## config.mk

```make
export PLATFORM = asap7
export DESIGN_NAME = rtc_alarm_core
export DESIGN_NICKNAME = d
export VERILOG_FILES = /design/src/rtl/rtc_alarm_core.sv
export SDC_FILE = /design/constraint.sdc
export NUM_CORES = 1
export LEC_CHECK = 0
export BUFFER_PORTS_ARGS = -buffer_cell BUFx2_ASAP7_75t_R
export CORE_UTILIZATION = 50
export CORNER = BC
export CTS_CLUSTER_DIAMETER = 25
export DETAILED_ROUTE_END_ITERATION = 8
export GPL_ROUTABILITY_DRIVEN = 0
export MAX_ROUTING_LAYER = M5
export PLACE_DENSITY = 0.7
export SLEW_MARGIN = 25
export SYNTH_ARGS = -nofsm -noshare
export SYNTH_HDL_FRONTEND = slang
export SYNTH_SLANG_ARGS = --single-unit
```

## constraint.sdc

```tcl
# times in ps, capacitances in fF
create_clock -name clk -period 1116 [get_ports clk]
set_input_delay 223.2 -clock clk [delete_from_list [all_inputs] [get_ports clk]]
set_output_delay 223.2 -clock clk [all_outputs]
set_load 0.5 [all_outputs]
```

## src/rtl/rtc_alarm_core.sv

```systemverilog
// Real-time clock with BCD time, a single daily alarm and a button-driven edit mode.
// Time only counts in RUN and the alarm-edit modes; editing the clock freezes it.
module rtc_alarm_core #(
  parameter int CLK_HZ    = 50_000_000,
  parameter int ALARM_SEC = 60
) (
  input  logic       clk,
  input  logic       reset,
  input  logic [1:0] buttonState,
  output logic [3:0] h1,
  output logic [3:0] h0,
  output logic [3:0] m1,
  output logic [3:0] m0,
  output logic [3:0] s1,
  output logic [3:0] s0,
  output logic [3:0] ah1,
  output logic [3:0] ah0,
  output logic [3:0] am1,
  output logic [3:0] am0,
  output logic [2:0] mode,
  output logic       alarm_en,
  output logic       alarm_active,
  output logic       tick
);

  localparam int                 DIV_W     = $clog2(CLK_HZ);
  localparam logic [DIV_W-1:0]   DIV_LAST  = DIV_W'(CLK_HZ - 1);
  localparam logic [7:0]         RING_LAST = 8'(ALARM_SEC - 1);
  localparam logic [1:0]         BTN_SHORT = 2'd1;
  localparam logic [1:0]         BTN_LONG  = 2'd2;

  typedef enum logic [2:0] {
    RUN           = 3'd0,
    EDIT_MIN      = 3'd1,
    EDIT_HOUR     = 3'd2,
    EDIT_ALM_MIN  = 3'd3,
    EDIT_ALM_HOUR = 3'd4
  } mode_e;

  mode_e            mode_q, mode_d;
  logic [DIV_W-1:0] div_q, div_d;
  logic [7:0]       hour_q, hour_d, min_q, min_d, sec_q, sec_d;
  logic [7:0]       ahour_q, ahour_d, amin_q, amin_d;
  logic [7:0]       ring_q, ring_d;
  logic             alarm_en_q, alarm_en_d;
  logic             alarm_active_q, alarm_active_d;
  logic             short_press, long_press, running, tick_w, alarm_hit;

  // Two-digit BCD increments; both values are kept as {tens, units}.
  function automatic logic [7:0] inc60(input logic [7:0] v);
    if (v[3:0] == 4'd9) inc60 = (v[7:4] == 4'd5) ? 8'h00 : {v[7:4] + 4'd1, 4'd0};
    else                inc60 = {v[7:4], v[3:0] + 4'd1};
  endfunction

  function automatic logic [7:0] inc24(input logic [7:0] v);
    if (v == 8'h23)          inc24 = 8'h00;
    else if (v[3:0] == 4'd9) inc24 = {v[7:4] + 4'd1, 4'd0};
    else                     inc24 = {v[7:4], v[3:0] + 4'd1};
  endfunction

  assign short_press = (buttonState == BTN_SHORT);
  assign long_press  = (buttonState == BTN_LONG);
  assign running     = (mode_q == RUN) || (mode_q == EDIT_ALM_MIN) || (mode_q == EDIT_ALM_HOUR);
  assign tick_w      = running && (div_q == DIV_LAST);

  // State register.
  always_ff @(posedge clk or negedge reset) begin
    if (!reset) mode_q <= RUN;
    else        mode_q <= mode_d;
  end

  // Next-state logic: a long press in RUN while ringing only silences the alarm.
  always_comb begin
    mode_d = mode_q;
    if (long_press && !(mode_q == RUN && alarm_active_q)) begin
      case (mode_q)
        RUN:          mode_d = EDIT_MIN;
        EDIT_MIN:     mode_d = EDIT_HOUR;
        EDIT_HOUR:    mode_d = EDIT_ALM_MIN;
        EDIT_ALM_MIN: mode_d = EDIT_ALM_HOUR;
        default:      mode_d = RUN;
      endcase
    end
  end

  // Output logic.
  always_comb begin
    mode         = mode_q;
    tick         = tick_w;
    alarm_en     = alarm_en_q;
    alarm_active = alarm_active_q;
    {h1, h0}     = hour_q;
    {m1, m0}     = min_q;
    {s1, s0}     = sec_q;
    {ah1, ah0}   = ahour_q;
    {am1, am0}   = amin_q;
  end

  always_comb begin
    div_d          = running ? (tick_w ? '0 : div_q + 1'b1) : '0;
    hour_d         = hour_q;
    min_d          = min_q;
    sec_d          = sec_q;
    ahour_d        = ahour_q;
    amin_d         = amin_q;
    alarm_en_d     = alarm_en_q;
    alarm_active_d = alarm_active_q;
    ring_d         = ring_q;

    if (tick_w) begin
      sec_d = inc60(sec_q);
      if (sec_q == 8'h59) begin
        min_d = inc60(min_q);
        if (min_q == 8'h59) hour_d = inc24(hour_q);
      end
    end

    if (short_press) begin
      case (mode_q)
        EDIT_MIN:      begin min_d  = inc60(min_q);  sec_d = 8'h00; end
        EDIT_HOUR:     begin hour_d = inc24(hour_q); sec_d = 8'h00; end
        EDIT_ALM_MIN:  amin_d  = inc60(amin_q);
        EDIT_ALM_HOUR: ahour_d = inc24(ahour_q);
        default:       if (!alarm_active_q) alarm_en_d = !alarm_en_q;
      endcase
    end

    // Setting the hour restarts the current minute from a clean second boundary.
    if (mode_q == EDIT_HOUR && mode_d != EDIT_HOUR) begin
      sec_d = 8'h00;
      div_d = '0;
    end

    if (alarm_active_q && tick_w) begin
      if (ring_q == RING_LAST) begin
        alarm_active_d = 1'b0;
        ring_d         = 8'd0;
      end else begin
        ring_d = ring_q + 8'd1;
      end
    end

    alarm_hit = tick_w && alarm_en_q && (sec_d == 8'h00) &&
                (min_d == amin_d) && (hour_d == ahour_d);
    if (alarm_hit && !alarm_active_q) begin
      alarm_active_d = 1'b1;
      ring_d         = 8'd0;
    end

    if ((mode_q == RUN && alarm_active_q && (short_press || long_press)) ||
        !alarm_en_d || (mode_q == RUN && mode_d != RUN)) begin
      alarm_active_d = 1'b0;
      ring_d         = 8'd0;
    end
  end

  always_ff @(posedge clk or negedge reset) begin
    if (!reset) begin
      div_q          <= '0;
      hour_q         <= 8'h00;
      min_q          <= 8'h00;
      sec_q          <= 8'h00;
      ahour_q        <= 8'h00;
      amin_q         <= 8'h00;
      alarm_en_q     <= 1'b0;
      alarm_active_q <= 1'b0;
      ring_q         <= 8'd0;
    end else begin
      div_q          <= div_d;
      hour_q         <= hour_d;
      min_q          <= min_d;
      sec_q          <= sec_d;
      ahour_q        <= ahour_d;
      amin_q         <= amin_d;
      alarm_en_q     <= alarm_en_d;
      alarm_active_q <= alarm_active_d;
      ring_q         <= ring_d;
    end
  end

endmodule

```

==> results of run 1 <==
flip-flops by register name, summed over array words and instances (netlist names), 3 cells and up:
signal   cells
mode         3
amin_q       8
ahour_q      8
min_q        8
ring_q       8
div_q       26
sec_q        8
hour_q       8
layer usage:
metal	routed length (µm)	share of wire, %	track usage, %	vias to the layer above
M7	0	0	-	-
M4	124	7.8	1.82	41
M2	614	39	22.7	3264
M5	33	2.1	2.51	0
M1	-	-	-	2134
M6	0	0	-	0
M3	818	51	19.4	324
layout by cell type (no fill, tap or decap), drive strengths merged, types with 19 or more instances in the layout:
cell        n
OR4        31
NAND2      41
DFFASRHQN  79
TIEHI      79
AO21       27
AND2       20
AND4       19
AND3       47
BUF        65
OAI21      22
INV        68
OR3        38
path summary, 6_finish.rpt:
| kind | start | cells after the start | to |
|---|---|---|---|
| max | buttonState[0] | 11 | ring_q[4] |
| min | amin_q[1] | 1 | amin_q[3] |
| max reg2reg | div_q[0] | 9 | ring_q[4] |
| min reg2reg | amin_q[1] | 1 | amin_q[3] |
| max in group asynchronous | reset | 2 | ahour_q[0] |
| min in group asynchronous | reset | 1 | ring_q[3] |
worst reg2reg max path, delay by kind of cell (launching register included):
family          cells  stage delay [ps]
simple gates        6              286
compound gates      3              102
flops               1               56
Yosys cell counts, drive strengths merged, types with 3 or more instances:
| library cell | count |
|---|---|
| XNOR2 | 17 |
| OR3 | 38 |
| OR2 | 18 |
| OA21 | 18 |
| OR5 | 15 |
| AO22 | 3 |
| AND3 | 47 |
| AO211 | 4 |
| BUF | 17 |
| DFFASRHQN | 79 |
| NOR2 | 12 |
| AOI211 | 6 |
| OR4 | 31 |
| OA211 | 7 |
| INV | 67 |
| NOR3 | 7 |
| AND4 | 19 |
| OAI21 | 22 |
| NAND2 | 41 |
| AO21 | 27 |
| XOR2 | 10 |
| AOI21 | 9 |
| AND5 | 4 |
| AND2 | 20 |
cells by family after synthesis:
group	share of synthesized area [%]
other cells	0.0577
flops	39.5
simple gates	32.0
compound gates	16.9
buf+inv	5.83
xor+xnor	5.71
power groups by stage:
stage	Sequential (mW)	Clock [mW]	Combinational (mW)
6_report	0.129	0.0818	0.135
5_1_grt	0.130	0.0852	0.142
4_1_cts	0.129	0.0819	0.135
3_5_place_dp	0.131	0	0.135
3_3_place_gp	0.130	0	0.134
2_1_floorplan	0.125	0	0.107
metrics by stage:
stage,utilization [%],std cells,area (µm²),setup slack [ps]
after floorplan,-,630,79.2,585
after global placement,56.5,753,84.1,557
after detailed placement,56.5,753,84.1,552
after CTS,57.8,769,86.2,602
after global routing,57.8,769,86.2,592
final,57.8,769,86.2,598
final cells by class:
type,instances,area share [%]
inverters,67,3.49
tie cells,79,4.01
clock inverters,1,0.0846
flip-flops and latches,79,34.8
multi-input cells,388,48.1
well taps,90,3.05
clock buffers,15,2.30
repair buffers,50,4.25
==> results.md, run 1 <==
- CTS Hold Bufs: 0
- Clock share of power: 23.7%
- Period Utilization, post-route: 46.4%
- Cell mode on critical path: OR5x1
- Post-CTS setup buffer count: 0
- Post-route ant nets: 0
- CP max FO: 9
- Vias: 5763
- Fillers: 849
- Largest net degree at the start of global routing: 42
- Die Width: 14.3 µm
- Critical path type: input port to flip-flop
- Final Max Tran Viols: 0
- Average size of a mapped cell: 0.137 µm²
- Fraction of layout cells with a size suffix above 1: 25.5%
- Startpoint types: input port
- Cell taking the most area after synthesis: DFFASRHQNx1
- Syn. warnings: 1
- Total die area: 205 µm²
- Skew final: 3.38 ps
- Synth Cell Area: 75.8 µm²
- H-tree levels: 3
- CP max stage delay: 49 ps
- Port Buf Inserts: 49
- P&R area growth vs syn: 13.6%
- Post-synthesis sequential area ratio: 39.5%
- Top FF cell, synth: DFFASRHQNx1
- Layout Nets: 678
- Combinational group share of total power: 39.0%
- #FFs+latches synth: 79
- Leading post-synthesis cells by cell area: DFFASRHQNx1 (39%), AND3x1 (5.4%), NAND2x1 (4.6%)
- Unrepaired setup endpoints after global routing: false
- Initial Utilization: 50.9%
- Avg WL per Cell: 2.07 µm
- CTS tree: built
- LEAKAGE: 44.7 nW
- Multi-input gate area: 41.4 µm²
- Vias in the first global route: 5256
- Core area: 149 µm²
- Outcome: completed
- Setup tns final: 0 ps
- CTS buffer count: 9
- Endpoints failing setup: 0
- WP data required: 1158 ps
- Yosys cell types: 42
- Top cell type's share of synthesized area: 39.5%
- Crit-path cells: BUFx2 -> INVx1 -> OR4x1 -> OR3x1 -> OR4x1 -> AND2x2 -> OA221x2 -> OR5x1 -> OR5x1 -> OR5x1 -> OA211x2
- Final HPWL DP: 1.23 mm
- CP delay by family, top: simple AND/OR/NAND/NOR gates
- Hold_ws: 45.7 ps
- P_sw: 134 µW
- Hold Crit Class: flip-flop to flip-flop
- Critical Path End Type: flip-flop
- First-pass GRT wire length: 2.57 mm
- Via density per instance: 7.49
- # Max-Cap Violations: 0
- CTS Root Cell: BUFx4
- VDD IR max: 1.44 mV
- Max Buffers Root-to-Sink: 2
- # DRC: 0
- FP Rows: 45
- Pre-Repair DR Iteration Count: 4
- Internal Pwr Total: 212 µW
- Cells after Synth: 552
- Worst path buffer plus inverter count: 2
- PwrDens: 4010 mW/mm²
- R2r setup slk: 667 ps
- Number of I/O pins: 50
- GRT Overall Usage: 12.4%
- Worst slew pin tran: 151 ps
- Diode count: 0
- Normalized max-slew margin: 52.9%
- Critical Path Slowest Stage Cell: OR5x1
- Sw frac: 38.7%
- Sequential power share: 37.3%
- Max Clock Freq: 1.93 GHz
- Clk slew on worst S/H paths: 18 ps
- Detailed router's first-iteration violation count: 210
- Worst EP arrival: 559 ps
- Clock Latency Late Sink: 48 ps
- Die height: 14.3 µm
- Fin crit period: 518 ps
- Routed wire length: 1.59 mm
- Clock sink total: 79
- CTS resizes: 0
- Tot Pwr: 345 µW
- Register area: 29.9 µm²
- Hold Vio Cnt, Final: 0
- Global route total overflow: 0
- Asr flop ratio synth: 100%
No activity file was read; power rests on OpenSTA's default activity.
==> inputs of run 2 (changes only) <==
PLACE_DENSITY = 0.73   (was 0.7)
clock period = 460 ps   (was 1116 ps; I/O delays follow)
==> results.md, run 2 (synthesis gave the netlist of run 1 again) <==
- Outcome: completed
- FP Rows: 45 (unchanged)
- P_sw: 327 µW (+140%)
- Sequential power share: 38.1% (+0.8 points)
- # DRC: 0 (unchanged)
- Detailed router's first-iteration violation count: 159 (-24%)
- Fillers: 775 (-8.7%)
- CP max FO: 11 (+2)
- Diode count: 0 (unchanged)
- Endpoints failing setup: 0 (unchanged)
- Sw frac: 40.0% (+1.3 points)
- # Max-Cap Violations: 0 (unchanged)
- Vias: 5779 (+0.28%)
- VDD IR max: 3.33 mV (+130%)
- First-pass GRT wire length: 2.56 mm (-0.39%)
- Routed wire length: 1.59 mm (-0.19%)
- R2R Path Start: div_q[0]
- Normalized max-slew margin: 51.9% (-1.0 points)
- Pre-Repair DR Iteration Count: 4 (unchanged)
- Die Width: 14.3 µm (unchanged)
- Max Buffers Root-to-Sink: 2 (unchanged)
- Worst hold stages: 1 (unchanged)
- Final Max Tran Viols: 0 (unchanged)
- Via density per instance: 7.50 (about the same)
- Max Clock Freq: 2.39 GHz
- Vias in the first global route: 5220 (-0.68%)
- WHS Endpoint: amin_q[3]
- CTS resizes: 0 (unchanged)
- LEAKAGE: 44.7 nW (about the same)
- Core area: 149 µm² (unchanged)
- Largest register FFs: 26 (unchanged)
- Skew final: 2.93 ps (-0.455 ps)
- Setup tns final: 0 ps (unchanged)
- PwrDens: 9500 mW/mm² (+140%)
- Period Utilization, post-route: 90.9%
- CTS Root Cell: BUFx4
- Largest reg by FF count: div_q
- Critical Path End Type: flip-flop
- Post-route ant nets: 0 (unchanged)
- GRT Overall Usage: 12.4% (about the same)
- Clock Latency Late Sink: 48 ps (about the same)
- Hold Crit Class: flip-flop to flip-flop
- Startpoint types: flip-flop
- Final HPWL DP: 1.23 mm (about the same)
- Fraction of layout cells with a size suffix above 1: 25.7% (+0.22 points)
- Capturing point of the worst reg2reg path: ring_q[4]
- Post-CTS setup buffer count: 0 (unchanged)
- CP max stage delay: 56 ps (+7 ps)
- Port Buf Inserts: 49 (unchanged)
- Unrepaired setup endpoints after global routing: false
- Global route total overflow: 0 (unchanged)
- CTS tree: built
- Most frequent cells in the layout: DFFASRHQNx1 (79), TIEHIx1 (79), INVx1 (62)
- Number of I/O pins: 50 (unchanged)
- Worst EP arrival: 464 ps (-96 ps)
- Initial Utilization: 50.9% (unchanged)
- Util after Layout: 57.8% (about the same)
- Layout Nets: 680 (+0.29%)
- Hold path start: amin_q[1]
- Worst slew pin tran: 154 ps (+3.24 ps)
- Cell mode on critical path: OR5x1
- WP data required: 506 ps (-652 ps)
- Critical path type: flip-flop to flip-flop
- Clk slew on worst S/H paths: 18 ps (about the same)
- P&R area growth vs syn: 13.6% (about the same)
- CTS buffer count: 9 (unchanged)
- Fin crit period: 418 ps
- Die height: 14.3 µm (unchanged)
- Avg WL per Cell: 2.06 µm (-0.45%)
- Largest net degree at the start of global routing: 41 (-2.4%)
- Critical Path Slowest Stage Cell: DFFASRHQNx1
- Internal Pwr Total: 491 µW (+130%)
- H-tree levels: 3 (unchanged)
- R2r setup slk: 42 ps (-625 ps)
- Clock share of power: 21.9% (-1.8 points)
- CTS Hold Bufs: 0 (unchanged)
- Hold Vio Cnt, Final: 0 (unchanged)
- Crit-path cells: OR5x1 -> OR3x1 -> OR4x1 -> AO21x2 -> OA221x2 -> OR5x1 -> OR5x1 -> OR5x1 -> OA211x2
- Combinational group share of total power: 40.0% (+1.0 points)
- Total die area: 205 µm² (unchanged)
- Worst R2R Path Depth: 9 (unchanged)
- Clock sink total: 79 (unchanged)
run 2: cell types whose count changed in the layout (fill, tap and decap cells not counted):
cell / delta
BUFx8: -1
BUFx2: -1
INVx3: +2
BUFx12: -1
BUFx3: +2
INVx5: +1
run 2: power by group through the flow:
| stage | registers, mW | clock network, mW | logic (mW) |
|---|---|---|---|
| floorplan | 0.304 | 0 | 0.260 |
| global placement | 0.315 | 0 | 0.324 |
| detailed placement | 0.316 | 0 | 0.328 |
| CTS | 0.310 | 0.182 | 0.328 |
| global route | 0.315 | 0.190 | 0.344 |
| finish | 0.311 | 0.179 | 0.327 |
run 2: how the worst max path moves through the flow:
| stage | from | to | slack, ps | cells after the start |
|---|---|---|---|---|
| 2_1_floorplan | buttonState[1] | ring_q[4] | 61 | 13 |
| 3_3_place_gp | buttonState[0] | ring_q[4] | 30 | 11 |
| 3_5_place_dp | buttonState[0] | ring_q[4] | 24 | 11 |
| 4_1_cts | div_q[0] | ring_q[4] | 46 | 9 |
| 5_1_grt | div_q[0] | ring_q[4] | 36 | 9 |
| 6_report | div_q[0] | ring_q[4] | 42 | 9 |
run 2: final cells by class:
type	instances	area [µm²]	share of cell area, %
multi-input cells	388	41.4	48.1
flip-flops and latches	79	29.9	34.8
repair buffers	52	3.83	4.45
tie cells	79	3.46	4.01
inverters	67	3.00	3.49
well taps	90	2.62	3.05
clock buffers	12	1.50	1.74
clock inverters	4	0.321	0.373
run 2: metrics by stage:
stage	power, mW	setup WS, ps	hold WS (ps)	std cells	area, µm²
after detailed placement	0.644	24.2	47.2	755	84.3
after floorplan	0.564	60.6	43.0	630	79.2
after global placement	0.639	30.2	46.5	755	84.3
after CTS	0.821	46.3	45.5	771	86.1
final	0.818	42.0	45.5	771	86.1
after global routing	0.849	36.4	47.4	771	86.1
run 2: layer usage:
metal / wire length (µm) / vias up / track usage (%) / share of wire (%)
M2: 595 / 3207 / 22.9 / 37
M1: - / 2138 / - / -
M3: 784 / 382 / 18.5 / 49
M7: 0 / - / - / 0
M5: 41 / 0 / 2.83 / 2.6
M6: 0 / 0 / - / 0
M4: 165 / 52 / 2.41 / 10
run 2: worst max-delay path, delay by kind of cell, from the launching register on:
kind | cells | cell delay (ps)
and+or+nand+nor | 6 | 257
AOI/OAI and AO/OA | 3 | 96
DFF | 1 | 56
==> inputs of run 3 (changes only) <==
ABC_AREA = 1   (was default)
REMOVE_ABC_BUFFERS = 1   (was default)
SKIP_CTS_REPAIR_TIMING = 1   (was default)
==> results.md, run 3 <==
- Vias in the first global route: 5242 (+0.42%)
- Die Width: 14.7 µm (+2.9%)
- Unrepaired setup endpoints after global routing: false
- GRT Overall Usage: 11.3% (-1.1 points)
- Largest register FFs: 26 (unchanged)
- Routed wire length: 1.46 mm (-8.3%)
- Fin crit period: 387 ps (-31.3 ps)
- Leading post-synthesis cells by cell area: DFFASRHQNx1 (37%), NAND2x1 (12%), NOR2x1 (8.1%)
- Largest net degree at the start of global routing: 51 (+24%)
- Crit-path cells: NAND2x2 -> OAI21x1 -> NAND2x2 -> NOR2x2 -> NAND2x2 -> OAI21x1 -> NAND2x1 -> INVx1 -> OAI21x1 -> NAND2x1 -> NAND3x1 -> NOR3x2 -> AOI21x1 -> NAND2x1 -> OAI21x1
- H-tree levels: 3 (unchanged)
- Max Clock Freq: 2.59 GHz (+8.1%)
- Most frequent cells after synthesis: INVx1 (135), NAND2x1 (109), DFFASRHQNx1 (79)
- Outcome: completed
- Hold Vio Cnt, Final: 0 (unchanged)
- Total die area: 217 µm² (+5.8%)
- Register area: 29.9 µm² (unchanged)
- Fraction of layout cells with a size suffix above 1: 18.4% (-7.3 points)
- Commonest non-fill, non-tap cell in the layout: INVx1
- Detailed router's first-iteration violation count: 139 (-13%)
- Hold_ws: 44.3 ps (-1.22 ps)
- Placed Instances: 866 (+15%)
- CTS buffer count: 9 (unchanged)
- #FFs+latches synth: 79 (unchanged)
- FP Rows: 46 (+2.2%)
- Largest reg by FF count: div_q
- Synth Cell Area: 81.0 µm² (+6.8%)
- Layout Cells excl Fill: 880 (+14%)
- Number of I/O pins: 50 (unchanged)
- VDD IR max: 2.69 mV (-19%)
- Clk slew on worst S/H paths: 16 ps (-2 ps)
- Endpoints failing setup: 0 (unchanged)
- Layout Nets: 789 (+16%)
- Fillers: 857 (+11%)
- Final Max Tran Viols: 0 (unchanged)
- Placed inst area: 90.2 µm² (+7.1%)
- Post-route ant nets: 0 (unchanged)
- Pre-Repair DR Iteration Count: 4 (unchanged)
- Critical path type: flip-flop to flip-flop
- Worst slew pin tran: 177 ps (+23.3 ps)
- Post-synthesis sequential area ratio: 37.0% (-2.5 points)
- Setup tns final: 0 ps (unchanged)
- Avg WL per Cell: 1.65 µm (-20%)
- LEAKAGE: 48.3 nW (+8.0%)
- Yosys cell types: 32 (-24%)
- Multi-input gate area: 44.2 µm² (+6.8%)
- PwrDens: 9220 mW/mm² (-3.0%)
- Tot Pwr: 847 µW (+3.6%)
- P&R area growth vs syn: 13.5% (about the same)
- Via density per instance: 6.32 (-16%)
- Port Buf Inserts: 49 (unchanged)
- # Max-Cap Violations: 0 (unchanged)
- Clock sink total: 79 (unchanged)
- CTS tree: built
- Most frequent cells in the layout: INVx1 (135), NAND2x1 (109), DFFASRHQNx1 (79), TIEHIx1 (79), NOR2x1 (75)
- Final HPWL DP: 1.17 mm (-5.1%)
- Count leader, synth: INVx1
- CTS Root Cell: BUFx4
- Critical Path Slowest Stage Cell: DFFASRHQNx1
- Average size of a mapped cell: 0.125 µm² (-9.2%)
- CP max stage delay: 61 ps (+5 ps)
- WP data required: 492 ps (-13 ps)
- Die height: 14.7 µm (+2.9%)
- Diode count: 0 (unchanged)
- Skew final: 3.35 ps (+0.422 ps)
- Cell taking the most area after synthesis: DFFASRHQNx1
- Normalized max-slew margin: 44.7% (-7.3 points)
- First-pass GRT wire length: 2.42 mm (-5.4%)
- CP max FO: 9 (-2)
- Asr flop ratio synth: 100% (unchanged)
- # DRC: 0 (unchanged)
- Hold Crit Class: flip-flop to flip-flop
- Initial Utilization: 51.4% (+0.46 points)
- Max Buffers Root-to-Sink: 2 (unchanged)
- Core area: 158 µm² (+5.8%)
- Cells after Synth: 649 (+18%)
- Vias: 5560 (-3.8%)
- Period Utilization, post-route: 84.1% (-6.8 points)
- Startpoint types: flip-flop
- Final instance area: 91.9 µm² (+6.8%)
- Clock Latency Late Sink: 48 ps (about the same)
- Top cell type's share of synthesized area: 37.0% (-2.5 points)
- Worst EP arrival: 419 ps (-44 ps)
- Syn. warnings: 1 (unchanged)
- Cell mode on critical path: OAI21x1
- Top FF cell, synth: DFFASRHQNx1
- Global route total overflow: 0 (unchanged)
- Critical Path End Type: flip-flop
[run 3: cell count changes in the layout (fill, tap and decap cells not counted), moves of 15 or more]
cell / previous run / this run
INVx1: 62 / 135
NAND2x1: 40 / 109
NOR2x1: 12 / 75
OR3x1: 38 / 3
OR4x1: 30 / 9
OAI21x1: 22 / 42
NAND3x1: 2 / 18
AOI21x1: 9 / 24
XNOR2x2: 17 / 2
[run 3: power by group]
group,internal [mW],total [mW],switching (mW),leakage (nW)
logic,0.164,0.405,0.241,38.6
registers,0.221,0.271,0.0503,8.30
clock network,0.0883,0.171,0.0828,1.34
[run 3: critical path: cells and delay by family, from the launching register on]
kind	cells	cell delay, ps
AND/OR/NAND/NOR	9	170
AO/OA/AOI/OAI	5	120
flip-flops	1	61
buffers and inverters	1	11
[run 3: metrics by stage]
stage          util [%]  setup WS [ps]
6_report           58.3           73.3
5_1_grt            58.3           52.4
4_1_cts            58.3           74.8
3_5_place_dp       57.3           56.6
3_3_place_gp       57.3           65.3
2_1_floorplan         -           81.9
[run 3: worst paths after layout]
| check | slack (ps) | cells past startpoint | startpoint | to |
|---|---|---|---|---|
| setup reg to reg | 73 | 15 | mode[0] | ring_q[5] |
| min in group asynchronous | 69 | 1 | reset | ahour_q[6] |
| hold / removal | 44 | 1 | amin_q[7] | amin_q[7] |
| setup / recovery | 73 | 15 | mode[0] | ring_q[5] |
| hold reg to reg | 44 | 1 | amin_q[7] | amin_q[7] |
| max in group asynchronous | 306 | 2 | reset | sec_q[7] |
[run 3: layer usage]
metal  wire length, µm  GRT usage (%)  up-vias
M3                 717           17.1      265
M6                   0              -        0
M5                  41           2.68        0
M7                   0              -        -
M2                 583           20.5     3057
M1                   -              -     2194
M4                 114           1.95       44
[run 3: logic make-up (layout without fill, tap and decap cells)]
| kind of cell | after synthesis | count (layout) | share of synthesized area, % |
|---|---|---|---|
| AO/OA/AOI/OAI | 98 | 98 | 13.2 |
| buffers and inverters | 143 | 204 | 8.36 |
| flip-flops | 79 | 79 | 37.0 |
| other | 1 | 79 | 0.0540 |
| AND/OR/NAND/NOR | 301 | 301 | 36.0 |
| XOR/XNOR | 27 | 27 | 5.37 |
[run 3: cell type report]
class,count,share of cell area (%)
multi-input cells,426,48.1
clock buffers,14,1.84
inverters,139,6.74
well taps,92,2.92
flip-flops and latches,79,32.6
tie cells,79,3.76
repair buffers,51,4.08
